### config.mk
export PLATFORM = asap7
export DESIGN_NAME = hilo_muldiv_unit_flat
export DESIGN_NICKNAME = d
export VERILOG_FILES = /design/src/rtl/hilo_muldiv_if.sv /design/src/rtl/hilo_muldiv_unit.sv /design/src/flat_wrapper.sv
export SDC_FILE = /design/constraint.sdc
export NUM_CORES = 1
export LEC_CHECK = 0
export BUFFER_PORTS_ARGS = -buffer_cell BUFx3_ASAP7_75t_R
export CAP_MARGIN = 20
export CORE_UTILIZATION = 55
export CORNER = TC
export CTS_CLUSTER_SIZE = 40
export DETAILED_ROUTE_END_ITERATION = 12
export PLACE_DENSITY = 0.83
export SYNTH_ARGS = -nofsm -noshare
export SYNTH_HDL_FRONTEND = slang
export SYNTH_SLANG_ARGS = --single-unit
### constraint.sdc
# times in ps, capacitances in fF
create_clock -name Clk -period 560 [get_ports Clk]
set_clock_uncertainty 10 [all_clocks]
set_input_delay 28 -clock Clk [delete_from_list [all_inputs] [get_ports Clk]]
set_output_delay 28 -clock Clk [all_outputs]
set_load 3 [all_outputs]
### src/rtl/hilo_muldiv_if.sv
// hilo_muldiv_if: execute-stage <-> HI/LO mul/div unit bus.
//   master : execute stage (drives Start/Op/A/B and MTHI/MTLO strobes)
//   slave  : hilo_muldiv_unit (drives Busy/Done and the HI/LO registers)
//   Start/Op/A/B        : operation request, sampled only while Busy=0
//   WriteHi/WriteLo     : MTHI/MTLO strobes, data on WriteData
//   Busy/Done           : in-flight flag / one-cycle result pulse
//   HiReg_output/LoReg_output : architectural HI/LO
interface hilo_muldiv_if #(
  parameter int WIDTH = 32
);
  logic             Start;
  logic [1:0]       Op;
  logic [WIDTH-1:0] A;
  logic [WIDTH-1:0] B;
  logic             WriteHi;
  logic             WriteLo;
  logic [WIDTH-1:0] WriteData;
  logic             Busy;
  logic             Done;
  logic [WIDTH-1:0] HiReg_output;
  logic [WIDTH-1:0] LoReg_output;

  modport master (
    output Start, Op, A, B, WriteHi, WriteLo, WriteData,
    input  Busy, Done, HiReg_output, LoReg_output
  );

  modport slave (
    input  Start, Op, A, B, WriteHi, WriteLo, WriteData,
    output Busy, Done, HiReg_output, LoReg_output
  );
endinterface

### src/rtl/hilo_muldiv_unit.sv
// hilo_muldiv_unit: iterative MULT/MULTU/DIV/DIVU engine owning HI/LO.
//   Clk : clock, rising edge
//   Rst : asynchronous active-high reset (aborts any op, clears HI/LO)
//   bus : hilo_muldiv_if.slave -- request, MTHI/MTLO, Busy/Done, HI/LO
// One bit per cycle over WIDTH RUN cycles, then one FIX cycle applies signs
// and writes HI/LO. Busy is high for WIDTH+1 cycles; Done pulses with result.
module hilo_muldiv_unit #(
  parameter int WIDTH = 32
) (
  input  logic          Clk,
  input  logic          Rst,
  hilo_muldiv_if.slave  bus
);
  localparam int CW = $clog2(WIDTH);

  typedef enum logic [1:0] {IDLE, RUN, FIX} state_t;

  state_t           state;
  logic [CW-1:0]    cnt;
  logic             busy, done;
  logic [WIDTH-1:0] hi_q, lo_q;
  // Shared accumulator: multiply {partial product, multiplier},
  // divide {remainder, dividend shifting into quotient}.
  logic [WIDTH-1:0] acc_hi, acc_lo;
  logic [WIDTH-1:0] opnd;          // multiplicand or divisor magnitude
  logic             is_div;
  logic             neg_q;         // product / quotient sign
  logic             neg_r;         // remainder sign (dividend sign)

  // Request decode and operand magnitudes
  logic             signed_op, div_op, b_zero;
  logic [WIDTH-1:0] a_mag, b_mag;

  always_comb begin
    signed_op = ~bus.Op[0];
    div_op    = bus.Op[1];
    b_zero    = (bus.B == '0);
    a_mag     = (signed_op && bus.A[WIDTH-1]) ? -bus.A : bus.A;
    b_mag     = (signed_op && bus.B[WIDTH-1]) ? -bus.B : bus.B;
  end

  // Iteration step datapath
  logic [WIDTH:0]     mul_sum;
  logic [WIDTH:0]     div_part, div_diff;
  logic               div_ge;
  logic [2*WIDTH-1:0] prod, prod_neg;

  always_comb begin
    mul_sum  = {1'b0, acc_hi} + (acc_lo[0] ? {1'b0, opnd} : '0);
    div_part = {acc_hi, acc_lo[WIDTH-1]};
    div_ge   = (div_part >= {1'b0, opnd});
    div_diff = div_part - {1'b0, opnd};
    prod     = {acc_hi, acc_lo};
    prod_neg = -prod;
  end

  always_ff @(posedge Clk or posedge Rst) begin
    if (Rst) begin
      state  <= IDLE;
      cnt    <= '0;
      busy   <= 1'b0;
      done   <= 1'b0;
      hi_q   <= '0;
      lo_q   <= '0;
      acc_hi <= '0;
      acc_lo <= '0;
      opnd   <= '0;
      is_div <= 1'b0;
      neg_q  <= 1'b0;
      neg_r  <= 1'b0;
    end else begin
      done <= 1'b0;
      case (state)
        IDLE: begin
          // MT writes land now even if a Start is accepted on the same edge;
          // the op result overwrites them at FIX.
          if (bus.WriteHi) hi_q <= bus.WriteData;
          if (bus.WriteLo) lo_q <= bus.WriteData;
          if (bus.Start) begin
            state  <= RUN;
            busy   <= 1'b1;
            cnt    <= '0;
            is_div <= div_op;
            acc_hi <= '0;
            acc_lo <= div_op ? a_mag : b_mag;
            opnd   <= div_op ? b_mag : a_mag;
            // Divide-by-zero: unsigned all-ones quotient must not be negated;
            // remainder path then reproduces the original A.
            neg_q  <= signed_op & (bus.A[WIDTH-1] ^ bus.B[WIDTH-1])
                      & ~(div_op & b_zero);
            neg_r  <= signed_op & bus.A[WIDTH-1];
          end
        end
        RUN: begin
          if (is_div) begin
            acc_hi <= div_ge ? div_diff[WIDTH-1:0] : div_part[WIDTH-1:0];
            acc_lo <= {acc_lo[WIDTH-2:0], div_ge};
          end else begin
            {acc_hi, acc_lo} <= {mul_sum, acc_lo[WIDTH-1:1]};
          end
          cnt <= cnt + 1'b1;
          if (cnt == CW'(WIDTH-1)) state <= FIX;
        end
        FIX: begin
          if (is_div) begin
            lo_q <= neg_q ? -acc_lo : acc_lo;
            hi_q <= neg_r ? -acc_hi : acc_hi;
          end else begin
            {hi_q, lo_q} <= neg_q ? prod_neg : prod;
          end
          state <= IDLE;
          busy  <= 1'b0;
          done  <= 1'b1;
          cnt   <= '0;
        end
        default: state <= IDLE;
      endcase
    end
  end

  assign bus.Busy         = busy;
  assign bus.Done         = done;
  assign bus.HiReg_output = hi_q;
  assign bus.LoReg_output = lo_q;
endmodule

### src/flat_wrapper.sv
// flat-port wrapper written by rule: the top's interface ports become plain ports
module hilo_muldiv_unit_flat 
#(
  parameter int WIDTH = 32
)
  (Clk, Rst, bus_Start, bus_Op, bus_A, bus_B, bus_WriteHi, bus_WriteLo, bus_WriteData, bus_Busy, bus_Done, bus_HiReg_output, bus_LoReg_output);
  hilo_muldiv_if #(.WIDTH(WIDTH)) bus_i ();
  input  logic Clk;
  input  logic Rst;
  input wire logic [$bits(bus_i.Start)-1:0] bus_Start;
  input wire logic [$bits(bus_i.Op)-1:0] bus_Op;
  input wire logic [$bits(bus_i.A)-1:0] bus_A;
  input wire logic [$bits(bus_i.B)-1:0] bus_B;
  input wire logic [$bits(bus_i.WriteHi)-1:0] bus_WriteHi;
  input wire logic [$bits(bus_i.WriteLo)-1:0] bus_WriteLo;
  input wire logic [$bits(bus_i.WriteData)-1:0] bus_WriteData;
  output wire logic [$bits(bus_i.Busy)-1:0] bus_Busy;
  output wire logic [$bits(bus_i.Done)-1:0] bus_Done;
  output wire logic [$bits(bus_i.HiReg_output)-1:0] bus_HiReg_output;
  output wire logic [$bits(bus_i.LoReg_output)-1:0] bus_LoReg_output;
  assign bus_i.Start = bus_Start;
  assign bus_i.Op = bus_Op;
  assign bus_i.A = bus_A;
  assign bus_i.B = bus_B;
  assign bus_i.WriteHi = bus_WriteHi;
  assign bus_i.WriteLo = bus_WriteLo;
  assign bus_i.WriteData = bus_WriteData;
  assign bus_Busy = bus_i.Busy;
  assign bus_Done = bus_i.Done;
  assign bus_HiReg_output = bus_i.HiReg_output;
  assign bus_LoReg_output = bus_i.LoReg_output;
  hilo_muldiv_unit #(.WIDTH(WIDTH)) u_core (.Clk(Clk), .Rst(Rst), .bus(bus_i));
endmodule
### asap7_excerpts/config.mk
# From asap7/config.mk (excerpt)
# The design's config.mk overrides what is set with ?=.
export DONT_USE_CELLS          = *x1p*_ASAP7* *xp*_ASAP7*
export DONT_USE_CELLS          += SDF* ICG*
export IO_PLACER_H             ?= M4
export IO_PLACER_V             ?= M5
export PLACE_DENSITY ?= 0.60
export MIN_ROUTING_LAYER       ?= M2
export MIN_CLK_ROUTING_LAYER   ?= M4
export MAX_ROUTING_LAYER       ?= M7
### asap7_excerpts/tech.lef
# From asap7/lef/asap7_tech_1x_201209.lef (excerpt)
LAYER M2
  TYPE ROUTING ;
  DIRECTION HORIZONTAL ;
  WIDTH 0.018 ;
  PITCH 0.045 0.036 ;
END M2
LAYER M3
  TYPE ROUTING ;
  DIRECTION VERTICAL ;
  PITCH 0.036 ;
  WIDTH 0.018 ;
END M3
LAYER M4
  TYPE ROUTING ;
  DIRECTION HORIZONTAL ;
  PITCH 0.048 ;
  WIDTH 0.024 ;
END M4
LAYER M5
  TYPE ROUTING ;
  DIRECTION VERTICAL ;
  PITCH 0.048 ;
  WIDTH 0.024 ;
END M5
LAYER M6
  TYPE ROUTING ;
  DIRECTION HORIZONTAL ;
  PITCH 0.064 ;
  WIDTH 0.032 ;
END M6
LAYER M7
  TYPE ROUTING ;
  DIRECTION VERTICAL ;
  PITCH 0.064 ;
  WIDTH 0.032 ;
  TYPE ROUTING ;
  DIRECTION VERTICAL ;
END M7
# From asap7/lef/asap7sc7p5t_28_R_1x_220121a.lef (excerpt)
SITE asap7sc7p5t
  CLASS CORE ;
  SIZE 0.054 BY 0.270 ;
END asap7sc7p5t
### asap7_excerpts/setRC.tcl
# From asap7/setRC.tcl (excerpt)
# kohm/um and fF/um, for estimates until the routed wires are extracted.
set_layer_rc -layer M2 -resistance 4.62311E-02 -capacitance 1.84542E-01
set_layer_rc -layer M3 -resistance 3.63251E-02 -capacitance 1.53955E-01
set_layer_rc -layer M4 -resistance 2.03083E-02 -capacitance 1.89434E-01
set_layer_rc -layer M5 -resistance 1.93005E-02 -capacitance 1.71593E-01
set_layer_rc -layer M6 -resistance 1.18619E-02 -capacitance 1.76146E-01
set_layer_rc -layer M7 -resistance 1.25311E-02 -capacitance 1.47030E-01
set_wire_rc -signal -resistance 3.23151E-02 -capacitance 1.73323E-01
set_wire_rc -clock -resistance 5.13971E-02 -capacitance 1.44549E-01
### asap7_excerpts/cells.lib
/* Parts of the Liberty data used for synthesis and timing (excerpt, values as in the source).
   Cells: for some kinds of gate, the type with the most instances after synthesis of run 1. Some
   cells of the worst setup path after layout of run 1 are included. Delay tables are given for some
   arcs of that path, cut to the rows and columns near its slews and loads. Of an arc's conditions,
   only those that set its delay on the path are kept. Units and nominal conditions, the same in
   each file, are given once. Other cells, attributes and tables are omitted. */
/* asap7/lib/NLDM/asap7sc7p5t_AO_RVT_TT_nldm_211120.lib.gz */
library (asap7sc7p5t_AO_RVT_TT_nldm_211120) {
  delay_model : table_lookup;
  capacitive_load_unit (1,ff);
  leakage_power_unit : "1pW";
  time_unit : "1ps";
  voltage_unit : "1V";
  nom_temperature : 25;
  nom_voltage : 0.7;
  operating_conditions (PVT_0P7V_25C) {
    process : 1;
    temperature : 25;
    voltage : 0.7;
  }
  lu_table_template (delay_template_7x7_x1) {
    variable_1 : input_net_transition;
    variable_2 : total_output_net_capacitance;
  }
  cell (AO21x1_ASAP7_75t_R) {
    area : 0.08748;
    leakage_power () {
      value : 121.333;
    }
    pin (Y) {
      direction : output;
      function : "(A1 * A2) + (B)";
      timing () {
        related_pin : "A1";
        timing_sense : positive_unate;
        timing_type : combinational;
        cell_rise (delay_template_7x7_x1) {
          index_1 ("20, 40, 80");
          index_2 ("0.72, 1.44, 2.88");
          values ( \
            "20.0007, 23.3056, 29.3142", \
            "23.2077, 26.5691, 32.6803", \
            "27.6701, 31.1322, 37.3384" \
          );
        }
      }
    }
    pin (A1) {
      direction : input;
      capacitance : 0.556025;
      rise_capacitance : 0.556025;
      fall_capacitance : 0.547479;
    }
    pin (A2) {
      direction : input;
      capacitance : 0.57002;
      rise_capacitance : 0.57002;
      fall_capacitance : 0.56961;
    }
    pin (B) {
      direction : input;
      capacitance : 0.570737;
      rise_capacitance : 0.56451;
      fall_capacitance : 0.570737;
    }
  }
}
/* asap7/lib/NLDM/asap7sc7p5t_INVBUF_RVT_TT_nldm_220122.lib.gz */
library (asap7sc7p5t_INVBUF_RVT_TT_nldm_211120) {
  lu_table_template (delay_template_7x7_x1) {
    variable_1 : input_net_transition;
    variable_2 : total_output_net_capacitance;
  }
  cell (BUFx6f_ASAP7_75t_R) {
    area : 0.1458;
    pin (Y) {
      direction : output;
      function : "A";
      timing () {
        related_pin : "A";
        timing_sense : positive_unate;
        timing_type : combinational;
        cell_fall (delay_template_7x7_x1) {
          index_1 ("20, 40, 80, 160");
          index_2 ("23.04, 46.08");
          values ( \
            "33.9522, 46.7578", \
            "40.2615, 53.0502", \
            "49.1103, 61.9839", \
            "61.3466, 74.2953" \
          );
        }
      }
    }
    pin (A) {
      direction : input;
      capacitance : 1.20287;
      rise_capacitance : 1.20169;
      fall_capacitance : 1.20287;
    }
  }
  cell (INVx1_ASAP7_75t_R) {
    area : 0.04374;
    leakage_power () {
      value : 51.1588;
    }
    pin (Y) {
      direction : output;
      function : "!A";
    }
    pin (A) {
      direction : input;
      capacitance : 0.619928;
      rise_capacitance : 0.619928;
      fall_capacitance : 0.619647;
    }
  }
}
/* asap7/lib/NLDM/asap7sc7p5t_OA_RVT_TT_nldm_211120.lib.gz */
library (asap7sc7p5t_OA_RVT_TT_nldm_211120) {
  lu_table_template (delay_template_7x7_x1) {
    variable_1 : input_net_transition;
    variable_2 : total_output_net_capacitance;
  }
  cell (OAI21x1_ASAP7_75t_R) {
    area : 0.11664;
    pin (Y) {
      direction : output;
      function : "(!A1 * !A2) + (!B)";
      timing () {
        related_pin : "A1";
        timing_sense : negative_unate;
        timing_type : combinational;
        cell_rise (delay_template_7x7_x1) {
          index_1 ("40, 80");
          index_2 ("2.88, 5.76, 11.52");
          values ( \
            "30.292, 41.7025, 63.7443", \
            "39.9554, 54.438, 77.4349" \
          );
        }
      }
    }
    pin (A1) {
      direction : input;
      capacitance : 1.1124;
      rise_capacitance : 1.1124;
      fall_capacitance : 1.09705;
    }
    pin (A2) {
      direction : input;
      capacitance : 0.952497;
      rise_capacitance : 0.952497;
      fall_capacitance : 0.952422;
    }
    pin (B) {
      direction : input;
      capacitance : 1.25069;
      rise_capacitance : 1.24855;
      fall_capacitance : 1.25069;
    }
  }
}
/* asap7/lib/NLDM/asap7sc7p5t_SEQ_RVT_TT_nldm_220123.lib */
library (asap7sc7p5t_SEQ_RVT_TT_nldm_220123) {
  lu_table_template (delay_template_7x7) {
    variable_1 : input_net_transition;
    variable_2 : total_output_net_capacitance;
  }
  cell (DFFASRHQNx1_ASAP7_75t_R) {
    area : 0.37908;
    pin (QN) {
      direction : output;
      function : "IQN";
      timing () {
        related_pin : "CLK";
        timing_sense : non_unate;
        timing_type : rising_edge;
        cell_fall (delay_template_7x7) {
          index_1 ("5, 10, 20, 40");
          index_2 ("1.44, 2.88");
          values ( \
            "58.133, 67.2161", \
            "59.8579, 68.9454", \
            "63.2169, 72.3062", \
            "68.8819, 77.9739" \
          );
        }
      }
    }
    pin (CLK) {
      direction : input;
      capacitance : 0.462899;
      rise_capacitance : 0.462899;
      fall_capacitance : 0.461096;
    }
    pin (D) {
      direction : input;
      capacitance : 0.561679;
      rise_capacitance : 0.561679;
      fall_capacitance : 0.558755;
    }
    pin (RESETN) {
      direction : input;
      capacitance : 0.73979;
      rise_capacitance : 0.73979;
      fall_capacitance : 0.737324;
    }
    pin (SETN) {
      direction : input;
      capacitance : 1.07945;
      rise_capacitance : 1.07724;
      fall_capacitance : 1.07945;
    }
    ff (IQN,IQNN) {
      clear : "!SETN";
      clocked_on : "CLK";
      next_state : "!D";
      preset : "!RESETN";
    }
  }
}
/* asap7/lib/NLDM/asap7sc7p5t_SIMPLE_RVT_TT_nldm_211120.lib.gz */
library (asap7sc7p5t_SIMPLE_RVT_TT_nldm_211120) {
  lu_table_template (delay_template_7x7_x1) {
    variable_1 : input_net_transition;
    variable_2 : total_output_net_capacitance;
  }
  cell (NOR2x1_ASAP7_75t_R) {
    area : 0.08748;
    pin (Y) {
      direction : output;
      function : "(!A * !B)";
      timing () {
        related_pin : "B";
        timing_sense : negative_unate;
        timing_type : combinational;
        cell_rise (delay_template_7x7_x1) {
          index_1 ("10, 20");
          index_2 ("0.72, 1.44, 2.88");
          values ( \
            "9.71345, 12.7294, 18.3724", \
            "12.2779, 15.8252, 21.623" \
          );
        }
      }
    }
    pin (A) {
      direction : input;
      capacitance : 1.00136;
      rise_capacitance : 0.963743;
      fall_capacitance : 1.00136;
    }
    pin (B) {
      direction : input;
      capacitance : 1.01718;
      rise_capacitance : 1.01718;
      fall_capacitance : 1.01471;
    }
  }
  cell (OR5x1_ASAP7_75t_R) {
    area : 0.11664;
    pin (Y) {
      direction : output;
      function : "(A) + (B) + (C) + (D) + (E)";
      timing () {
        related_pin : "C";
        timing_sense : positive_unate;
        timing_type : combinational;
        cell_fall (delay_template_7x7_x1) {
          index_1 ("20, 40, 80");
          index_2 ("1.44, 2.88");
          values ( \
            "50.6988, 57.9767", \
            "54.5835, 61.8386", \
            "61.1034, 68.5777" \
          );
        }
      }
    }
    pin (A) {
      direction : input;
      capacitance : 0.516661;
      rise_capacitance : 0.516661;
      fall_capacitance : 0.515297;
    }
    pin (B) {
      direction : input;
      capacitance : 0.469667;
      rise_capacitance : 0.458156;
      fall_capacitance : 0.469667;
    }
    pin (C) {
      direction : input;
      capacitance : 0.468006;
      rise_capacitance : 0.456165;
      fall_capacitance : 0.468006;
    }
    pin (D) {
      direction : input;
      capacitance : 0.468636;
      rise_capacitance : 0.457041;
      fall_capacitance : 0.468636;
    }
    pin (E) {
      direction : input;
      capacitance : 0.505944;
      rise_capacitance : 0.493509;
      fall_capacitance : 0.505944;
    }
  }
  cell (XNOR2x2_ASAP7_75t_R) {
    area : 0.16038;
    leakage_power () {
      value : 236.537;
    }
    pin (Y) {
      direction : output;
      function : "(A * B) + (!A * !B)";
    }
    pin (A) {
      direction : input;
      capacitance : 0.972655;
      rise_capacitance : 0.968393;
      fall_capacitance : 0.972655;
    }
    pin (B) {
      direction : input;
      capacitance : 0.940348;
      rise_capacitance : 0.940348;
      fall_capacitance : 0.83577;
    }
  }
  cell (XOR2x2_ASAP7_75t_R) {
    area : 0.16038;
    pin (Y) {
      direction : output;
      function : "(A * !B) + (!A * B)";
      timing () {
        related_pin : "B";
        timing_sense : positive_unate;
        timing_type : combinational;
        when : "!A";
        cell_rise (delay_template_7x7_x1) {
          index_1 ("10, 20");
          index_2 ("1.44, 2.88");
          values ( \
            "24.182, 27.998", \
            "26.4347, 30.2334" \
          );
        }
      }
    }
    pin (A) {
      direction : input;
      capacitance : 0.920837;
      rise_capacitance : 0.839147;
      fall_capacitance : 0.920837;
    }
    pin (B) {
      direction : input;
      capacitance : 0.972031;
      rise_capacitance : 0.972031;
      fall_capacitance : 0.964337;
    }
  }
}
# Word level (Yosys, flattened, before mapping)
# Cells that the tools add are included.
[totals]
word_cells = 78
ff_bits = 172
[op_classes]
addsub = 8
n_mux = 29
eq_ne = 7
order_cmp = 1
n_reduce_logical = 14
n_bitwise = 7
[op_table]
columns = ["operator", "count"]
rows = [
  ["$mux W32", 16],
  ["$pmux W32 S2", 4],
  ["$neg A32 Y32", 4],
  ["$mux W64", 1],
  ["$neg A64 Y64", 1],
  ["$add A32 B32 Y33", 1],
  ["$ge A33 B32 Y1", 1],
  ["$logic_not A32 Y1", 1],
  ["$sub A32 B32 Y32", 1],
  ["$pmux W5 S3", 1],
  ["$reduce_and A2 Y1", 7],
  ["$ne A2 B2 Y1 const B", 3],
  ["$add A5 B1 Y5 const B", 1],
  ["$eq A5 B5 Y1 const B", 1],
  ["$mux W5", 1],
  ["$and A1 B1 Y1", 4],
  ["$mux W2", 2],
  ["$pmux W2 S2", 1],
  ["$reduce_bool A2 Y1", 2],
  ["$reduce_bool A3 Y1", 1],
  ["$eq A2 B1 Y1 const B", 1],
  ["$eq A2 B2 Y1 const B", 1],
  ["$logic_and A1 B1 Y1", 2],
  ["$logic_not A2 Y1", 1],
  ["other kinds (5)", 7],
]

# Logic depth before layout (Yosys ltp)
# Gate-level depths: netlist of run 1.
[depth]
word_depth = 6
depth_mapped = 13
ltp_nobuf = 12

# Worst setup path before layout of run 1
# No wires, ideal clock.
[synth_path]
kind = "register -> register"
startpoint = "register u_core.acc_lo[0]"
endpoint = "register u_core.acc_hi[26]"
t_required_ps = 531.0
stages_incl_launch_ff = 14
period_less_slack_ps = 475.7
slack_ps = 84.3
t_arrival_ps = 446.7
path_cell_list = "DFFASRHQNx1 > BUFx2 > BUFx2 > BUFx2 > BUFx2 > BUFx2 > BUFx3 > AOI211x1 > AOI211x1 > OAI21x1 > AO21x1 > XOR2x2 > AO32x1 > AO31x2"
[synth_via]
elab_chain_len = 4
[synth_rtl]
columns = ["item", "line_no", "text"]
rows = [
  ["from (decl)", "hilo_muldiv_unit.sv:24", "logic [WIDTH-1:0] acc_hi, acc_lo;"],
  ["from (signal assigned)", "hilo_muldiv_unit.sv:85", "acc_lo <= div_op ? a_mag : b_mag;"],
  ["from (signal assigned)", "hilo_muldiv_unit.sv:97", "acc_lo <= {acc_lo[WIDTH-2:0], div_ge};"],
  ["from (signal assigned)", "hilo_muldiv_unit.sv:99", "{acc_hi, acc_lo} <= {mul_sum, acc_lo[WIDTH-1:1]};"],
  ["$mux W32", "hilo_muldiv_unit.sv:49", "mul_sum = {1'b0, acc_hi} + (acc_lo[0] ? {1'b0, opnd} : '0);"],
  ["$add A32 B32 Y33", "hilo_muldiv_unit.sv:49", ""],
  ["$mux W32", "hilo_muldiv_unit.sv:95", "if (is_div) begin"],
  ["$pmux W32 S2", "hilo_muldiv_unit.sv:73", "case (state)"],
  ["to (signal assigned)", "hilo_muldiv_unit.sv:96", "acc_hi <= div_ge ? div_diff[WIDTH-1:0] : div_part[WIDTH-1:0];"],
  ["to (signal assigned)", "hilo_muldiv_unit.sv:99", ""],
  ["to (decl)", "hilo_muldiv_unit.sv:24", ""],
]
# Every way passes these cells.
# A chain may end at the register's enable or synchronous reset.

# Worst setup path after layout of run 1
# Same ends and word-level chain as after synthesis.

# Cells and area after synthesis of run 1, for the excerpt's cell types
[synth_cell_usage]
columns = ["cell", "count", "area_um2"]
rows = [
  ["AO21x1", 235, 20.558],
  ["XNOR2x2", 219, 35.123],
  ["INVx1", 189, 8.267],
  ["DFFASRHQNx1", 172, 65.202],
  ["NOR2x1", 71, 6.211],
  ["OAI21x1", 29, 3.383],
  ["XOR2x2", 28, 4.491],
  ["OR5x1", 15, 1.750],
  ["types not in the excerpt (34)", 1371, 139.079],
  ["total", 2329, 284.062],
]

# Worst setup path after layout of run 1, arc by arc
# Extracted parasitics: loads include the wires, and delays are computed at the effective capacitance, not at the whole load.
[layout_path_start]
kind = "register -> register"
launch_clk_at_ps = 82.5
[layout_path_arcs]
columns = ["cell", "pins", "edges", "input_wire_delay_ps", "in_slew_ps", "fanout", "load_fF", "arc_delay_ps"]
rows = [
  ["DFFASRHQNx1", "CLK to QN", "rise to fall", 0.0, 14.1, 2, 1.93, 64.3],
  ["BUFx6f", "A to Y", "fall to fall", 0.2, 31.9, 43, 40.67, 33.3],
  ["BUFx6f", "A to Y", "fall to fall", 31.0, 108.2, 42, 40.08, 54.1],
  ["OR5x1", "C to Y", "fall to fall", 12.7, 71.7, 3, 2.80, 66.5],
  ["AO33x2", "B2 to Y", "fall to fall", 0.7, 32.8, 2, 2.31, 50.2],
  ["NOR2x1", "B to Y", "fall to rise", 0.2, 18.6, 1, 0.93, 12.9],
  ["AOI211x1", "A2 to Y", "rise to fall", 0.1, 15.2, 2, 3.46, 33.7],
  ["OAI21x1", "A1 to Y", "fall to rise", 0.9, 56.2, 3, 3.08, 35.0],
  ["AO21x1", "A1 to Y", "rise to rise", 0.4, 43.3, 1, 1.10, 25.3],
  ["XOR2x2", "B to Y", "rise to rise", 0.1, 14.8, 1, 1.42, 25.1],
  ["AO32x1", "A3 to Y", "rise to rise", 0.3, 12.5, 1, 0.99, 25.9],
  ["AO31x2", "B to Y", "rise to rise", 0.1, 18.4, 1, 0.63, 25.2],
]
[layout_capture]
t_arrival_ps = 580.5
t_required_ps = 611.8
slack_ps = 31.4

==> metrics.txt, run 1 <==
Worst Path Required=slightly above 600 ps; status=finished, final reports clean; Syn-to-layout area delta=13.4%; Die H=24.7 um; layout cell share with drive strength beyond 1=around 45%; total grt overflow=0; R2R Setup Slk=31 ps; Vias=24899; Core Area=508 um^2; Final Setup Violations=0; Cell Chain, Critical Path=BUFx6f > BUFx6f > OR5x1 > AO33x2 > NOR2x1 > AOI211x1 > OAI21x1 > AO21x1 > XOR2x2 > AO32x1 > AO31x2; nets@finish=2801; Worst slew margin=26.8%; DRT antenna net count=0; Reg-to-Reg Start=u_core.acc_lo[0]$_DFFE_PP0P_; FF+latch count, synth=about 170; CTS Buffer Depth=2; Root Driver=BUFx8; Final Max Tran Viols=0; Reg2Reg Depth=11; slowest CP cell=OR5x1; placed instance area=roughly 310 um^2; Layout fillers=2399; Post-Syn Area=284 um^2; worst-skew pair later-pin latency=85 ps; Worst path max stage delay=66 ps; Worst Hold Class=in -> async; post-layout util=a little under two thirds; Ant. Diodes=0; DIE AREA=roughly 610 um^2; Avg Synthesized Cell Area=0.122 um^2; warnings from Yosys=1; Post-CTS Resized=0; WP buf/inv=2; final worst path period need=529 ps; CP Capture Type=register; reg2reg end=u_core.acc_hi[26]$_DFFE_PP0P_; largest net degree at the start of global routing=93; initial core utilization=about 56%; CTS Sinks=approximately 170; post-synthesis cell count=~2300; cell area after layout=322 um^2; routed wire length=8.11 mm; PortBufs=168; RSZ-0062 raised after global routing=no; Worst setup SP type=register; period utilization=between 90% and 100%; Worst-path clk slew=15 ps; asr flop ratio synth=100%; CTS tree=done; I/O pin cnt=169; Worst path top cell family by delay=compound AO/OA/AOI/OAI gates; most frequent cell on the critical path=BUFx6f; Top FF cell, synth=DFFASRHQNx1; RePlAce Congestion=0.673; via/cell ratio=8.66; DRC viols=0; # rows=83; library cells used by synthesis=42; Num CTS Buffers=17; Final Hold Fails=0; register area share after synthesis=between 20% and 30%; first-pass GRT wire length=12.0 mm; DP Wirelength=6.23 mm; Die W=24.7 um; fmax=1.89 GHz; vias in the first global route=21527; TNS Setup=0 ps; Critical Path AT=around 580 ps; DRT Pass-1 Iters=4; most frequent cells in the layout=BUFx3 (255), AO21x1 (235), XNOR2x2 (219); leakage=241 nW; total power=about 0.0054 W; Peak supply drop=5.52 mV; htree depth=4; commonest non-fill, non-tap cell in the layout=BUFx3; crit-path max FO=43; total track usage=15.5%; Max-Cap Viols=0; type of the worst setup path=reg -> reg; Worst Max-Slew Pin Slew=234 ps; WL/cell=2.82 um; power per cell area=16700 nW/um^2; drt initial violations=828
metal layers:
metal	wire (um)	share of wire [%]	track usage, %
M2	2390	29	34.7
M3	4010	49	31.9
M4	1370	17	4.81
M5	318	3.9	4.45
M6	9	0.11	0
M7	5	0.062	0.100
worst max path at each step:
stage	from	end	slack, ps	cells past startpoint
after floorplan	Rst	u_core.acc_hi[0]$_DFFE_PP0P_	53	1
after global placement	bus_B[3]	u_core.acc_lo[30]$_DFFE_PP0P_	62	11
after detailed placement	u_core.acc_lo[0]$_DFFE_PP0P_	u_core.acc_hi[28]$_DFFE_PP0P_	61	11
after CTS	u_core.acc_lo[0]$_DFFE_PP0P_	u_core.acc_hi[26]$_DFFE_PP0P_	55	11
after global routing	u_core.acc_lo[0]$_DFFE_PP0P_	u_core.acc_hi[26]$_DFFE_PP0P_	29	11
final	u_core.acc_lo[0]$_DFFE_PP0P_	u_core.acc_hi[26]$_DFFE_PP0P_	31	11
registers in the layout, indices dropped and copies added (netlist names), 2 cells and up:
register	cells
u_core.acc_lo	32
u_core.acc_hi	32
u_core.opnd	32
u_core.bus.LoReg_output	32
u_core.cnt	5
u_core.state	2
u_core.bus.HiReg_output	32
layout make-up:
class / count / area, um^2 / share of cell area, %
inverters: 189 / 8.34 / 2.59
well taps: 166 / 4.84 / 1.50
tie cells: 172 / 7.52 / 2.34
repair buffers: 363 / 30.5 / 9.46
clock inverters: 15 / 3.50 / 1.09
clock buffers: 17 / 5.31 / 1.65
multi-input cells: 1781 / 197 / 61.1
flip-flops and latches: 172 / 65.2 / 20.2
worst reg2reg max path: stages (launching register included):
cell	delay, ps
DFFASRHQNx1	64
BUFx6f	33
BUFx6f	85
OR5x1	79
AO33x2	51
NOR2x1	13
AOI211x1	34
OAI21x1	36
AO21x1	26
XOR2x2	25
AO32x1	26
AO31x2	25
cell usage after synthesis, types with 30 or more instances:
cell type / n / area (um^2)
DFFASRHQNx1: 172 / 65.2
INVx1: 189 / 8.27
AOI21x1: 84 / 9.80
OR3x1: 81 / 7.09
AND2x2: 162 / 14.2
XNOR2x2: 219 / 35.1
AND3x1: 76 / 6.65
AO21x1: 235 / 20.6
NOR2x1: 71 / 6.21
OA211x2: 150 / 17.5
NAND2x1: 181 / 15.8
AND4x1: 43 / 4.39
BUFx2: 184 / 13.4
AO32x1: 30 / 3.50
OR2x2: 58 / 5.07
OA21x2: 125 / 12.8
logic make-up (layout without fill, tap and decap cells):
group,after synthesis,after routing,synth area share (%)
buffers and inverters,375,584,7.69
other,1,172,0.0154
flip-flops,172,172,23.0
AND/OR/NAND/NOR,744,744,24.0
XOR/XNOR,248,248,14.0
AO/OA/AOI/OAI,760,760,30.0
adder cells (fa/ha/maj),29,29,1.39
per-stage QoR:
step	cells	setup WS [ps]	hold slack, ps
CTS	2874	55.2	0.0485
finish	2875	31.4	3.02
floorplan	2500	53.1	41.7
detailed placement	2739	61.3	35.9
global placement	2739	62.2	35.7
global route	2875	28.6	1.67
power breakdown:
part	switching [W]	total (W)	internal, W	leakage [nW]
Combinational	0.00195	0.00408	0.00214	200
Sequential	0.000230	0.000876	0.000646	30.5
Clock	0.000196	0.000421	0.000225	11.1
timing repair:
| action | 4_1_cts | 5_1_grt |
|---|---|---|
| endpoints found under the hold margin | 113 | 1 |
| hold buffers | 103 | 1 |
| setup endpoints to repair | 0 | 0 |
| setup buffers | 0 | 0 |
(Power assumes the default switching activity.)
==> run 2, diff against run 1 <==
--- a/config.mk
+++ b/config.mk
@@ -7,10 +7,13 @@
 export LEC_CHECK = 0
 export BUFFER_PORTS_ARGS = -buffer_cell BUFx3_ASAP7_75t_R
 export CAP_MARGIN = 20
+export CORE_ASPECT_RATIO = 0.5
 export CORE_UTILIZATION = 55
 export CORNER = TC
 export CTS_CLUSTER_SIZE = 40
 export DETAILED_ROUTE_END_ITERATION = 12
+export GPL_TIMING_DRIVEN = 0
+export MAX_ROUTING_LAYER = M5
 export PLACE_DENSITY = 0.83
 export SYNTH_ARGS = -nofsm -noshare
 export SYNTH_HDL_FRONTEND = slang
==> metrics.txt, run 2 (synthesized netlist as in run 1, its figures left out) <==
first-pass GRT wire length=12.9 mm (+7.6%); period utilization=101% (+6.3 points); DRC viols=0 (unchanged); WHS Path Cells=4; I/O pin cnt=169 (unchanged); combinational power share=77.6% (+1.7 points); crit-path max FO=19 (-56%); most frequent cell on the critical path=BUFx2; Worst setup SP type=register; commonest non-fill, non-tap cell in the layout=BUFx2; register share of total power=14.9% (-1.4 points); via/cell ratio=8.79 (+1.5%); Final Max Tran Viols=0 (unchanged); post-layout util=64.1% (+0.69 points); RePlAce Congestion=0.757 (+12%); layout cell share with drive strength beyond 1=46.7% (+1.9 points); Worst Path Required=612 ps (about the same); worst-skew pair later-pin latency=86 ps (about the same); RSZ-0062 raised after global routing=no; placed instance area=312 um^2 (+2.0%); largest net degree at the start of global routing=58 (-38%); Net Sw Frac=44.3% (+0.27 points); cell area after layout=327 um^2 (+1.6%); final worst path period need=564 ps (+35.4 ps); CP Capture Type=register; Peak supply drop=7.38 mV (+34%); vias in the first global route=22005 (+2.2%); Core Area=511 um^2 (+0.53%); Hold Path Origin=bus_WriteData[18]; fmax=1.77 GHz (-6.3%); type of the worst setup path=reg -> reg; power per cell area=16600 nW/um^2 (-0.57%); CTS Buffer Depth=2 (unchanged); drt initial violations=748 (-9.7%); Reg-to-Reg Start=u_core.acc_lo[0]$_DFFE_PP0P_; failing checks=negative setup slack; Root Driver=BUFx8; Syn-to-layout area delta=15.3%; Reg2Reg Depth=12 (+1); total track usage=22.2% (+6.6 points); routed wire length=8.92 mm (+10%); DIE AREA=617 um^2 (+0.90%); Internal=0.00303 W (+0.56%); total grt overflow=0 (unchanged); reg2reg end=u_core.acc_hi[26]$_DFFE_PP0P_; DP Wirelength=6.97 mm (+12%); WHS=1.65 ps (-1.37 ps); initial core utilization=55.6% (-0.30 points); Hold Path End=u_core.bus.HiReg_output[18]$_DFFE_PP0P_; Final WS setup=-4.02 ps (-35.4 ps); Die H=18.1 um (-27%); most frequent cells in the layout=BUFx2 (283), AO21x1 (235), XNOR2x2 (219); Cell Chain, Critical Path=BUFx2 > BUFx2 > BUFx3 > BUFx2 > BUFx3 > AOI211x1 > AOI211x1 > OAI21x1 > AO21x1 > XOR2x2 > AO32x1 > AO31x2; Worst slew margin=63.5% (+37 points); Layout fillers=2619 (+9.2%); CTS tree=done; Worst path top cell family by delay=buffers and inverters; PortBufs=167 (-0.60%); # rows=59 (-29%); WP buf/inv=5 (+3); htree depth=4 (unchanged); leakage=248 nW (+2.9%); Worst Hold Class=in -> reg; Worst path max stage delay=70 ps (+3 ps); CTS Sinks=172 (unchanged); status=finished with violations; Sw Pwr=0.00241 W (+1.7%); Critical Path AT=616 ps (+36 ps); slowest CP cell=DFFASRHQNx1; nets@finish=2897 (+3.4%); WL/cell=3.02 um (+7.1%); Final Hold Fails=0 (unchanged); Num CTS Buffers=17 (unchanged); clock network power share=7.6% (-0.2 points); R2R Setup Slk=-4 ps (-35 ps); Die W=34.1 um (+38%); Final Setup Violations=1 (+1); Max-Cap Viols=0 (unchanged); Vias=25960 (+4.3%); Worst-path clk slew=17 ps (+2 ps); Worst Max-Slew Pin Slew=117 ps (-117 ps); DRT Pass-1 Iters=7 (+3); DRT antenna net count=0 (unchanged); Ant. Diodes=0 (unchanged)
==> run 2: changes by cell type in the layout (fill, tap and decap cells not counted), moves of 3 or more <==
cell | before | now
BUFx2 | 104 | 283
BUFx24 | 0 | 3
CKINVDCx10 | 3 | 0
BUFx3 | 255 | 174
BUFx6f | 4 | 0
==> run 2: worst max path at each step <==
stage                                 start                             to  depth (start not counted)  slack, ps
2_1_floorplan                           Rst   u_core.acc_hi[0]$_DFFE_PP0P_                          1         53
3_3_place_gp                            Rst     u_core.opnd[7]$_DFFE_PP0P_                          2       -118
3_5_place_dp   u_core.acc_lo[0]$_DFFE_PP0P_  u_core.acc_hi[26]$_DFFE_PP0P_                         13        -18
4_1_cts          u_core.opnd[5]$_DFFE_PP0P_  u_core.acc_hi[22]$_DFFE_PP0P_                         13          3
5_1_grt        u_core.acc_lo[0]$_DFFE_PP0P_  u_core.acc_hi[26]$_DFFE_PP0P_                         12        0.1
6_report       u_core.acc_lo[0]$_DFFE_PP0P_  u_core.acc_hi[26]$_DFFE_PP0P_                         12         -4
==> run 2: area by class of cell <==
type                       instances  area [um^2]  share of cell area [%]
tie                              172         7.52                    2.30
inverter                         189         8.33                    2.54
buffer                           185         13.6                    4.15
timing repair buffer             274         23.5                    7.18
tap                              148         4.32                    1.32
multi-input combinational       1781          197                    60.2
sequential                       172         65.2                    19.9
clock inverter                    11         2.07                   0.632
clock buffer                      20         5.76                    1.76
==> run 2: what timing repair did <==
action,4_1_cts,5_1_grt
gates cloned,0,0
setup buffers,0,0
hold buffers,104,0
resized for setup,4,4
setup endpoints to repair,14,11
endpoints found under the hold margin,202,0
==> run 2: stage by stage <==
| step | instances | setup slack [ps] | setup TNS, ps | total power [W] |
|---|---|---|---|---|
| 4_1_cts | 2952 | 2.99 | 0 | 0.00533 |
| 6_report | 2952 | -4.02 | -4.02 | 0.00544 |
| 2_1_floorplan | 2500 | 53.1 | 0 | 0.00427 |
| 5_1_grt | 2952 | 0.0970 | 0 | 0.00554 |
| 3_5_place_dp | 2818 | -17.9 | -91.5 | 0.00490 |
| 3_3_place_gp | 2815 | -118 | -16336 | 0.00486 |
==> run 2: worst register-to-register path, stage by stage (launching register included) <==
cell,delay [ps]
DFFASRHQNx1,70
BUFx2,45
BUFx2,48
BUFx3,46
BUFx2,65
BUFx3,54
AOI211x1,23
AOI211x1,37
OAI21x1,27
AO21x1,31
XOR2x2,33
AO32x1,28
AO31x2,27
==> run 2: power groups by stage <==
stage / logic (W) / clock network (W) / registers (W)
finish: 0.00422 / 0.000411 / 0.000808
CTS: 0.00412 / 0.000408 / 0.000802
detailed placement: 0.00409 / 0 / 0.000810
global placement: 0.00405 / 0 / 0.000812
global route: 0.00431 / 0.000421 / 0.000816
floorplan: 0.00348 / 0 / 0.000783
==> run 2: metal layers <==
metal	global-route usage, %	wire, um	vias up
M1	-	-	8947
M2	39.0	2720	13844
M3	33.1	4080	2857
M4	8.17	1870	312
M5	3.03	253	0
M6	-	0	0
M7	-	0	-
==> run 3, diff against run 2 <==
--- a/config.mk
+++ b/config.mk
@@ -10,6 +10,7 @@
 export CORE_ASPECT_RATIO = 0.5
 export CORE_UTILIZATION = 55
 export CORNER = TC
+export CTS_BUF_LIST = BUFx4_ASAP7_75t_R
 export CTS_CLUSTER_SIZE = 40
 export DETAILED_ROUTE_END_ITERATION = 12
 export GPL_TIMING_DRIVEN = 0
==> metrics.txt, run 3 (synthesized netlist as in run 1, its figures left out) <==
M4 routed WL=1.89 mm (+1.1%); Worst Max-Slew Pin Slew=109 ps (-7.40 ps); worst-skew pair later-pin latency=87 ps (+2 ps); htree depth=4 (unchanged); initial core utilization=55.6% (unchanged); cell area after layout=327 um^2 (-0.27%); WL/cell=2.99 um (-0.91%); Post CTS Setup Buffer Count=0 (unchanged); final worst path period need=555 ps (-8.86 ps); first-pass GRT wire length=13.0 mm (+0.43%); Worst slew margin=65.8% (+2.3 points); worst setup path start=u_core.acc_hi[2]$_DFFE_PP0P_; via/cell ratio=8.78 (-0.17%); largest net degree at the start of global routing=58 (unchanged); power per cell area=16100 nW/um^2 (-2.9%); crit-path max FO=10 (-9); total grt overflow=0 (unchanged); Syn-to-layout area delta=14.9%; post-layout util=63.9% (-0.17 points); routed wire length=8.96 mm (+0.44%); Critical Path AT=625 ps (+9 ps); type of the worst setup path=reg -> reg; Max-Cap Viols=0 (unchanged); DRT antenna net count=0 (unchanged); Ant. Diodes=0 (unchanged); CTS tree=done; Root Driver=BUFx4; DP Cell Count=2818 (unchanged); Num CTS Buffers=17 (unchanged); fin cells=2992 (+1.4%); Internal=0.00288 W (-4.9%); register share of total power=15.3% (+0.4 points); placed instance area=312 um^2 (unchanged); I/O pin cnt=169 (unchanged); Peak supply drop=7.31 mV (-0.94%); Worst setup SP type=register; M3 wire len=4.08 mm (-0.15%); vias in the first global route=22236 (+1.0%); Routed M2 length=2.71 mm (-0.37%); most frequent cells in the layout=BUFx2 (321), AO21x1 (235), XNOR2x2 (219); Net Sw Frac=45.3% (+0.97 points); total track usage=22.2% (+0.085 points); Vias=26267 (+1.2%); commonest non-fill, non-tap cell in the layout=BUFx2; period utilization=99.1% (-1.6 points); Reg-to-Reg Start=u_core.acc_hi[2]$_DFFE_PP0P_; CTS Sinks=172 (unchanged); area of the multi-input gates=197 um^2 (unchanged); Worst Path Required=630 ps (+17 ps); fmax=1.80 GHz (+1.6%); layout cell share with drive strength beyond 1=47.5% (+0.75 points); status=finished, final reports clean; Die W=34.1 um (unchanged); leakage=244 nW (-1.6%); Die H=18.1 um (unchanged); DP Wirelength=6.97 mm (unchanged); # rows=59 (unchanged); Sw Pwr=0.00239 W (-1.0%); CP Capture Type=register; Reg2Reg Depth=13 (+1); reg2reg end=u_core.acc_hi[22]$_DFFE_PP0P_; R2R Setup Slk=5 ps (+9 ps); Layout fillers=2640 (+0.80%); Critical Path Sink=u_core.acc_hi[22]$_DFFE_PP0P_; RSZ-0062 raised after global routing=no; Sequential Area=65.2 um^2 (unchanged); drt initial violations=745 (-0.40%); Worst-path clk slew=31 ps (+14 ps); clock network power share=4.3% (-3.3 points); PortBufs=167 (unchanged); DIE AREA=617 um^2 (unchanged); DRT Pass-1 Iters=4 (-3); Worst Hold Class=in -> reg; Final Max Tran Viols=0 (unchanged); CTS Buffer Depth=2 (unchanged); nets@finish=2937 (+1.4%); combinational power share=80.4% (+2.8 points); Final Hold Fails=0 (unchanged); Final Setup Violations=0 (-1); DRC viols=0 (unchanged); RePlAce Congestion=0.757 (unchanged); Core Area=511 um^2 (unchanged)
run 3: what timing repair did:
item | 4_1_cts | 5_1_grt
hold buffers | 138 | 6
pin swaps | 0 | 0
endpoints found under the hold margin | 210 | 5
endpoints found under the setup margin | 15 | 14
gates resized for setup | 4 | 5
run 3: final cells by class:
class / instances / share of cell area [%]
multi-input combinational: 1781 / 60.4
sequential: 172 / 20.0
timing repair buffer: 314 / 8.09
buffer: 185 / 4.17
inverter: 189 / 2.55
tie: 172 / 2.30
tap: 148 / 1.32
clock inverter: 13 / 0.670
clock buffer: 18 / 0.563
run 3: routing by layer:
layer / track usage [%] / vias to the layer above / part of all wire (%)
M1: - / 9027 / -
M2: 39.2 / 13943 / 30
M3: 33.0 / 2942 / 45
M4: 8.15 / 355 / 21
M5: 3.46 / 0 / 3.2
M6: - / 0 / 0
M7: - / - / 0
run 3: worst max-delay path, stage by stage, from the launching register on:
cell         delay (ps)
DFFASRHQNx1          70
BUFx2                47
INVx2                32
AO22x1               37
AO32x1               38
AO21x1               29
OA211x2              37
OA21x2               25
BUFx2                39
OR2x6                44
BUFx3                32
OA21x2               25
XNOR2x2              26
AO222x2              44
run 3: power by group through the flow:
| stage | Sequential, W | Clock [W] | Combinational, W |
|---|---|---|---|
| floorplan | 0.000783 | 0 | 0.00348 |
| detailed placement | 0.000810 | 0 | 0.00409 |
| finish | 0.000804 | 0.000227 | 0.00423 |
| CTS | 0.000797 | 0.000225 | 0.00414 |
| global route | 0.000812 | 0.000237 | 0.00433 |
| global placement | 0.000812 | 0 | 0.00405 |
run 3: stage by stage:
| stage | total power, W | hold slack [ps] | setup WS [ps] | TNS, ps |
|---|---|---|---|---|
| finish | 0.00527 | 3.22 | 4.83 | 0 |
| CTS | 0.00516 | 0.286 | 0.381 | 0 |
| detailed placement | 0.00490 | 30.0 | -17.9 | -91.5 |
| global route | 0.00537 | 0.0187 | 3.96 | 0 |
| floorplan | 0.00427 | 41.7 | 53.1 | 0 |
| global placement | 0.00486 | 56.3 | -118 | -16336 |
run 3: worst min-delay path by stage:
stage | startpoint | endpoint | slack (ps) | depth (start not counted)
global route | bus_A[23] | u_core.opnd[23]$_DFFE_PP0P_ | 0.02 | 5
detailed placement | Rst | u_core.bus.HiReg_output[9]$_DFFE_PP0P_ | 30 | 2
CTS | bus_B[27] | u_core.acc_lo[27]$_DFFE_PP0P_ | 0.3 | 4
global placement | u_core.cnt[4]$_DFFE_PP0P_ | u_core.cnt[4]$_DFFE_PP0P_ | 56 | 1
finish | bus_A[11] | u_core.opnd[11]$_DFFE_PP0P_ | 3 | 4
floorplan | bus_B[25] | u_core.opnd[25]$_DFFE_PP0P_ | 42 | 2
